### config.mk
export PLATFORM = ihp-sg13g2
export DESIGN_NAME = bnn_img_loader
export DESIGN_NICKNAME = d
export VERILOG_FILES = /design/src/rtl/bnn_img_loader.sv
export SDC_FILE = /design/constraint.sdc
export NUM_CORES = 2
export LEC_CHECK = 0
export BUFFER_PORTS_ARGS = -buffer_cell sg13g2_buf_4
export CORE_AREA = 18 18 394 397
export DETAILED_ROUTE_END_ITERATION = 6
export DIE_AREA = 0 0 412 415
export PLACE_DENSITY_LB_ADDON = 0.12
export SYNTH_ARGS = -nofsm -noshare
export SYNTH_HDL_FRONTEND = slang
export SYNTH_SLANG_ARGS = --single-unit
### constraint.sdc
create_clock -name clk -period 3.85 [get_ports clk]
set_input_delay 0.9625 -clock clk [delete_from_list [all_inputs] [get_ports clk]]
set_output_delay 0.9625 -clock clk [all_outputs]
set_load 0.02 [all_outputs]
### src/rtl/bnn_img_loader.sv
// Byte-stream image loader and result hand-off for the BNN inference wrapper.
// Optional inference watchdog enabled by defining BNN_TIMEOUT_EN.
module bnn_img_loader #(
    parameter int unsigned IMG_BITS       = 904,
    parameter int unsigned TIMEOUT_CYCLES = 65536
) (
    input  logic                clk,
    input  logic                rst,
    input  logic [7:0]          rx_data,
    input  logic                rx_valid,
    output logic                rx_ready,
    input  logic                abort,
    output logic [IMG_BITS-1:0] img_out,
    output logic                img_buffer_full,
    output logic                bnn_enable,
    input  logic [3:0]          bnn_result,
    input  logic                bnn_result_ready,
    output logic                bnn_clear,
    output logic [3:0]          result_data,
    output logic                result_valid,
    input  logic                result_ack,
    output logic [6:0]          byte_count,
    output logic                timeout_err
);

    localparam int unsigned NUM_BYTES = IMG_BITS / 8;
    localparam int unsigned IW        = $clog2(IMG_BITS);

    if ((IMG_BITS % 8) != 0 || NUM_BYTES > 127) begin : g_bad_img_bits
        $error("bnn_img_loader: IMG_BITS must be a multiple of 8 with at most 127 bytes");
    end
    if (TIMEOUT_CYCLES == 0 || TIMEOUT_CYCLES > 131072) begin : g_bad_timeout
        $error("bnn_img_loader: TIMEOUT_CYCLES must be in 1..131072");
    end

    typedef enum logic [1:0] {
        S_FILL,
        S_WAIT_RESULT,
        S_PRESENT,
        S_CLEAR
    } state_t;

    state_t                r_state;
    logic                  r_rx_ready;
    logic [IMG_BITS-1:0]   r_img;
    logic                  r_img_full;
    logic                  r_bnn_enable;
    logic                  r_bnn_clear;
    logic [3:0]            r_result_data;
    logic                  r_result_valid;
    logic [6:0]            r_byte_count;

    logic                  w_accept;
    logic                  w_last;
    logic [IW-1:0]         w_lo;
    logic                  w_tmo_hit;

    // rx_ready is only high in FILL, so acceptance needs no state decode.
    assign w_accept = rx_valid & r_rx_ready & ~abort;
    assign w_last   = (r_byte_count == 7'(NUM_BYTES - 1));
    assign w_lo     = IW'(IMG_BITS - 8) - IW'({r_byte_count, 3'b000});

`ifdef BNN_TIMEOUT_EN
    logic [16:0] r_tmo_cnt;
    logic        r_timeout_err;

    assign w_tmo_hit   = (r_tmo_cnt == 17'(TIMEOUT_CYCLES - 1));
    assign timeout_err = r_timeout_err;

    always_ff @(posedge clk) begin
        if (rst || r_state != S_WAIT_RESULT) begin
            r_tmo_cnt <= '0;
        end else begin
            r_tmo_cnt <= r_tmo_cnt + 17'd1;
        end
    end

    // Abort and a same-cycle result both take precedence over the watchdog.
    always_ff @(posedge clk) begin
        if (rst) begin
            r_timeout_err <= 1'b0;
        end else if (r_state == S_WAIT_RESULT && w_tmo_hit && !abort && !bnn_result_ready) begin
            r_timeout_err <= 1'b1;
        end else if (w_accept && r_byte_count == 7'd0) begin
            r_timeout_err <= 1'b0;
        end
    end
`else
    assign w_tmo_hit   = 1'b0;
    assign timeout_err = 1'b0;
`endif

    always_ff @(posedge clk) begin
        if (rst) begin
            r_state        <= S_FILL;
            r_rx_ready     <= 1'b1;
            r_img          <= '0;
            r_img_full     <= 1'b0;
            r_bnn_enable   <= 1'b0;
            r_bnn_clear    <= 1'b0;
            r_result_data  <= '0;
            r_result_valid <= 1'b0;
            r_byte_count   <= '0;
        end else begin
            case (r_state)
                S_FILL: begin
                    if (abort) begin
                        r_byte_count <= '0;
                        r_img        <= '0;
                    end else if (w_accept) begin
                        r_img[w_lo +: 8] <= rx_data;
                        r_byte_count     <= r_byte_count + 7'd1;
                        if (w_last) begin
                            r_state      <= S_WAIT_RESULT;
                            r_rx_ready   <= 1'b0;
                            r_img_full   <= 1'b1;
                            r_bnn_enable <= 1'b1;
                        end
                    end
                end
                S_WAIT_RESULT: begin
                    if (abort || (!bnn_result_ready && w_tmo_hit)) begin
                        r_img_full   <= 1'b0;
                        r_bnn_enable <= 1'b0;
                        r_bnn_clear  <= 1'b1;
                        r_state      <= S_CLEAR;
                    end else if (bnn_result_ready) begin
                        r_result_data  <= bnn_result;
                        r_result_valid <= 1'b1;
                        r_img_full     <= 1'b0;
                        r_bnn_enable   <= 1'b0;
                        r_state        <= S_PRESENT;
                    end
                end
                S_PRESENT: begin
                    if (abort || result_ack) begin
                        r_result_valid <= 1'b0;
                        r_bnn_clear    <= 1'b1;
                        r_state        <= S_CLEAR;
                    end
                end
                S_CLEAR: begin
                    r_bnn_clear  <= 1'b0;
                    r_byte_count <= '0;
                    r_img        <= '0;
                    r_rx_ready   <= 1'b1;
                    r_state      <= S_FILL;
                end
                default: begin
                    r_state <= S_FILL;
                end
            endcase
        end
    end

    assign rx_ready        = r_rx_ready;
    assign img_out         = r_img;
    assign img_buffer_full = r_img_full;
    assign bnn_enable      = r_bnn_enable;
    assign bnn_clear       = r_bnn_clear;
    assign result_data     = r_result_data;
    assign result_valid    = r_result_valid;
    assign byte_count      = r_byte_count;

endmodule

# Word-level counts from Yosys, hierarchy flattened
# Cells that the tools add are included.
# word_totals
out_inout_bits	921
inputBits	18
ff_bits	921
elab_cells	73
# op_classes
shift	2
mux	31
add_sub_neg	3
bitwise_logic	3
n_eq_ne	13
reduce_logical	13
# ops
operator	count
904-bit two-way mux	2
904-bit case mux with 2 select lines	1
904-bit bitwise mux	1
8-bit by 12-bit variable shift with 904-bit output, first input constant	1
8-bit by 12-bit variable part select with 904-bit output	1
7-bit two-way mux	2
2-bit != test, second input constant	7
7-bit case mux with 2 select lines	1
1-bit two-way mux	13
2-bit two-way mux	6
10-bit negation with 12-bit output	1
5-bit AND reduction	2
10-bit subtractor, first input constant	1
2-bit case mux with 4 select lines	1
4-bit AND reduction	2
7-bit by 1-bit adder with 7-bit output, second input constant	1
7-bit equality test, second input constant	1
3-bit != test, second input constant	2
1-bit case mux with 2 select lines	3
3-bit AND reduction	2
2-bit nonzero test	3
2-bit equality test, second input constant	2
1-bit case mux with 3 select lines	1
3-bit nonzero test	1
other kinds (6)	7

# Depth between registers and ports, before layout
# logic_depth
word_depth	7
ltp_mapped	11
mapped_depth_nobuf	5

# Worst setup path before layout
# No wires, ideal clock.
# synth_timing
kind	input to register
start	input port abort
end	register r_img[900] (netlist: img_out[900])
setup_slack_ns	1.883
setup_ns	0.126
t_required_ns	3.724
n_path_buf	5
t_arrival_ns	1.841
stages	9
cell_sequence	buf_8 -> a21o_1 -> buf_2 -> buf_4 -> nor3_1 -> buf_4 -> buf_4 -> nand4_1 -> a21oi_1
# synth_via
elab_chain_len	4
elab_cells_between_ends	6
# synth_rtl
element	line_no	text
from (decl)	12	input logic abort,
1-bit inverter (no line)	-	
1-bit bitwise AND	59	assign w_accept = rx_valid & r_rx_ready & ~abort;
3-bit != test (no line)	-	
2-bit AND reduction (no line)	-	
to (signal, indexed assignment)	111	r_img[w_lo +: 8] <= rx_data;
to (decl)	45	logic [IMG_BITS-1:0] r_img;
# Several ways; a longest one is shown, not always the timed one.
# A chain may end at the register's enable or synchronous reset.

# Worst setup path in the final report
# layout_timing
start	input port abort
end	register r_img[683] (netlist: img_out[683])
# Same word-level chain as after synthesis.

==> results.md <==
- The run finished, with violations left.
- The final reports fail on design-rule violations, max-fanout violations.
- At the later pin of the worst-skew pair, clock insertion delay measures between 0.4 and 0.5 ns.
- The die outline area is around 0.17 mm².
- The sum of routed wire segments on Metal2 is 106,000 µm.
- Of the synthesized area, sequential elements account for about three fifths.
- The delay of the slowest cell on the worst path is around 0.57 ns.
- The worst reg-to-reg setup slack is about 1.5 ns.
- The initial antenna violation count is 0.
- The share of the core filled with cells is between 70 and 80%.
- Subtracting the final worst setup slack from the clock period gives roughly 2.7 ns.
- The final hold violation count is 0.
- The count of nets left with antenna violations once routing finished came out at 0.
- The data required time at the worst endpoint is between 4 and 5 ns.
- After detailed placement, the design holds a cell count of between 5,000 and 6,000.
- Across all hold checks on the routed design, the worst slack comes to ~0.29 ns.
- The first global-routing pass estimated 309,000 µm of wire.
- After clock tree synthesis, the repair step resized 0 gates.
- For this run, the leading register cell type out of synthesis is sg13g2_dfrbpq_1.
- The pre-antenna-repair detailed-routing pass consisted of 7 iterations.
- Summed over all layers, the global routing overflow is 0.
- The maximum fanout along the worst path is 8.
- The number of max-fanout violations in the final report is 1.
- The worst pin sits at a relative slew slack of roughly two thirds.
- Setup violations remaining at the end of the flow were counted as 0.
- After technology mapping, the gate count stands at 4,023.
- On the final layout, the worst clock skew is 0.00988 ns.
- The most instantiated library cell after synthesis is sg13g2_dfrbpq_1.
- The cell type of the slowest stage on the worst timing path is sg13g2_nor4_2.
- The critical path goes through buf_4, buf_1, a21oi_1, nor4_2, buf_1, buf_1, nand2_1, nor2_1, a21o_1.
- After detailed routing, the Metal4 layer carries 10,500 µm of wire.
- The post-cts hold buffer count is 0.
- The root cell of the clock tree is sg13g2_buf_16.
- The cell type with the largest total area after synthesis is sg13g2_dfrbpq_1.
- By area the synthesized netlist is led by sg13g2_dfrbpq_1, sg13g2_a21o_1, sg13g2_nand3_1, sg13g2_o21ai_1, sg13g2_and2_1.
- For this run, design rule violations remaining after detail routing come to 2.
- The depth of the most critical reg-to-reg path is 7.
- The endpoint arrival time on the critical path is approximately 3.0 ns.
- The critical path ends at img_out[683].
- The antenna cell count is 0.
- The worst ir drop on vdd is between 10 and 15 mV.
- The kind of start point of the critical path is a primary input.
- Setup repair after global routing left no endpoint under its margin.
- The total via count after detailed routing is between 30,000 and 40,000.
- The initial utilization of the core area, before any placement, comes to approximately 54%.
- The detailed-placement wirelength estimate is roughly 180,000 µm.
- The number of buffers and inverters on the critical path is 4.
- The cell family contributing the most delay on the critical path is simple AND/OR/NAND/NOR gates.
- Ranked by instance count, the synthesized netlist is headed by sg13g2_dfrbpq_1, sg13g2_nand3_1, sg13g2_a21o_1, sg13g2_o21ai_1, sg13g2_nor2_1.
- The final weighted congestion in routability-driven placement is between 0.6 and 0.7.
- The die is 412 µm wide.
- The core region is ~0.14 mm².
- The total number of cells along the worst setup path is 9.
- The synthesized design contains 921 register bits.
- After synthesis the cells add up to 0.0772 mm².
- For the pin with the worst max-slew slack, the measured transition is 0.839 ns.
- The height of the chip is between 400 and 500 µm.
- The maximum operating frequency is around 370 MHz.
- In this run the biggest area consumer among cell types represents 58.5% of the synthesized area.
- The clock-pin slew of the registers on the worst-case setup and hold paths is ~0.020 ns.
- The count of max-cap constraint violations is 0.
- The routed design has 222,000 µm of wire.
- The total power divided by cell area is around 230 mW/mm².
- The number of standard-cell rows in the floorplan is 100.
- The post-route setup TNS is 0 ns.
- The average detailed-routed wire length per instance is around 38 µm.
- In the final layout, the share of cells above drive strength 1 is 20.1%.
- The number of levels in the clock H-tree is 5.
- The net count of the finished layout is 5,907.
- The average instance in the mapped netlist occupies roughly 19 µm².
- The clock passes through at most 4 buffers.
- Port buffering added 937 buffers.
- The count of yosys warnings during synthesis is 1.
- The total track usage is between 10% and 20%.
- The number of vias per cell after detailed routing is a little under 6.
- The max-slew violation count is 0.
- The detailed router finished its first iteration with about 2,300 violations.
- The highest layer used for signal routing is Metal5.
- Wire segments on Metal3 add up to approximately 100,000 µm in the final route.
- STA classifies the critical path endpoint as a register.
- The share of the clock period used by the worst path after layout is around 70%.
- The pin count of the biggest net entering global routing is 17.
- The worst flop-to-flop path endpoint is img_out[509].
- The number of well-tap cells placed is 0.
- The critical path starts at abort.
- The worst reg2reg path startpoint is byte_count[0].
- The type of the worst setup path is primary input to register.
- The static leakage is between 3 and 4 µW.
- The number of different library cells in the post-synthesis netlist is 40.
- In this design, the critical path's most frequently occurring cell is sg13g2_buf_1.
- The overall power after layout is ~23,000 µW.
- Pin placement for this block handled 939 I/O pins.
- The type of the most critical hold path is register to register.
- The CTS buffer count is 165.
- The sink count of the clock tree is around 920.
- TritonCTS built the clock tree.
- The non-filler instance count after layout is between 5,000 and 6,000.
- The number of global-route vias before repair is roughly 35,000.
- The area growth from synthesis to layout is 31.2%.
- The post-CTS setup-driven buffer insertion count is 0.
[per-layer routing]
layer | vias to the layer above | GRT usage [%]
Metal4 | 27 | 0.894
Metal2 | 16800 | 37.3
Metal1 | 17200 | -
Metal3 | 1175 | 27.5
Metal5 | - | 0.0355
[state kept, by name, indices dropped and copies added (netlist names)]
signal,cells
img_out,904
byte_count,7
result_data,4
r_state,2
bnn_clear,1
bnn_enable,1
result_valid,1
rx_ready,1
[report_power, final]
group | switching, µW | total [µW] | internal (µW)
Sequential | 3.06 | 13000 | 13000
Clock | 3130 | 9860 | 6720
Combinational | 466 | 561 | 94.8
Total | 3600 | 23400 | 19800
[cell usage in the layout, fill, tap and decap left out, types with 9 or more instances in the layout]
cell and n:
sg13g2_a21o_1 405, sg13g2_a21oi_1 172, sg13g2_a221oi_1 9, sg13g2_a22oi_1 16
sg13g2_and2_1 259, sg13g2_buf_1 354, sg13g2_buf_16 178, sg13g2_buf_2 14
sg13g2_buf_4 939, sg13g2_dfrbpq_1 921, sg13g2_inv_1 11, sg13g2_mux2_1 56
sg13g2_nand2_1 235, sg13g2_nand2_2 11, sg13g2_nand2b_1 38, sg13g2_nand3_1 428
sg13g2_nand4_1 96, sg13g2_nor2_1 277, sg13g2_nor2b_1 80, sg13g2_nor3_1 41
sg13g2_nor3_2 28, sg13g2_nor4_1 10, sg13g2_o21ai_1 366, sg13g2_tiehi 921
[cell type report]
class / count / area [µm²]
clock buffer: 178 / 8070
clock inverter: 1 / 5.44
fill: 6174 / 40600
inverter: 12 / 72.6
multi-input combinational: 2559 / 24900
sequential: 921 / 45100
tie: 922 / 6690
timing repair buffer: 1308 / 16300
[worst min path at each step]
stage | startpoint | endpoint | slack [ns] | depth (start not counted)
after detailed placement | img_out[770] | img_out[770] | 0.28 | 2
after CTS | img_out[770] | img_out[770] | 0.29 | 2
final | img_out[770] | img_out[770] | 0.29 | 2
after global placement | img_out[614] | img_out[614] | 0.28 | 2
after global routing | img_out[770] | img_out[770] | 0.30 | 2
after floorplan | img_out[368] | img_out[368] | 0.33 | 2
[through the flow]
stage,area (µm²),worst slack [ns]
after floorplan,83900,1.88
after global placement,93200,0.901
after detailed placement,93200,0.777
after CTS,101000,1.27
after global routing,101000,1.09
final,101000,1.13
[tightest hold or removal path, stage by stage (launching register included)]
cell,delay [ns]
sg13g2_dfrbpq_1,0.17
sg13g2_nand3_1,0.04
sg13g2_o21ai_1,0.04
[logic make-up after synthesis]
family / after synthesis / share of synthesized area, %
simple gates: 1529 / 17.5
compound gates: 969 / 13.4
flops: 921 / 58.5
buf+inv: 541 / 9.24
mux: 56 / 1.32
xor+xnor: 5 / 0.0940
other cells: 2 / 0.0188
Power figures use the tool's default switching activity.
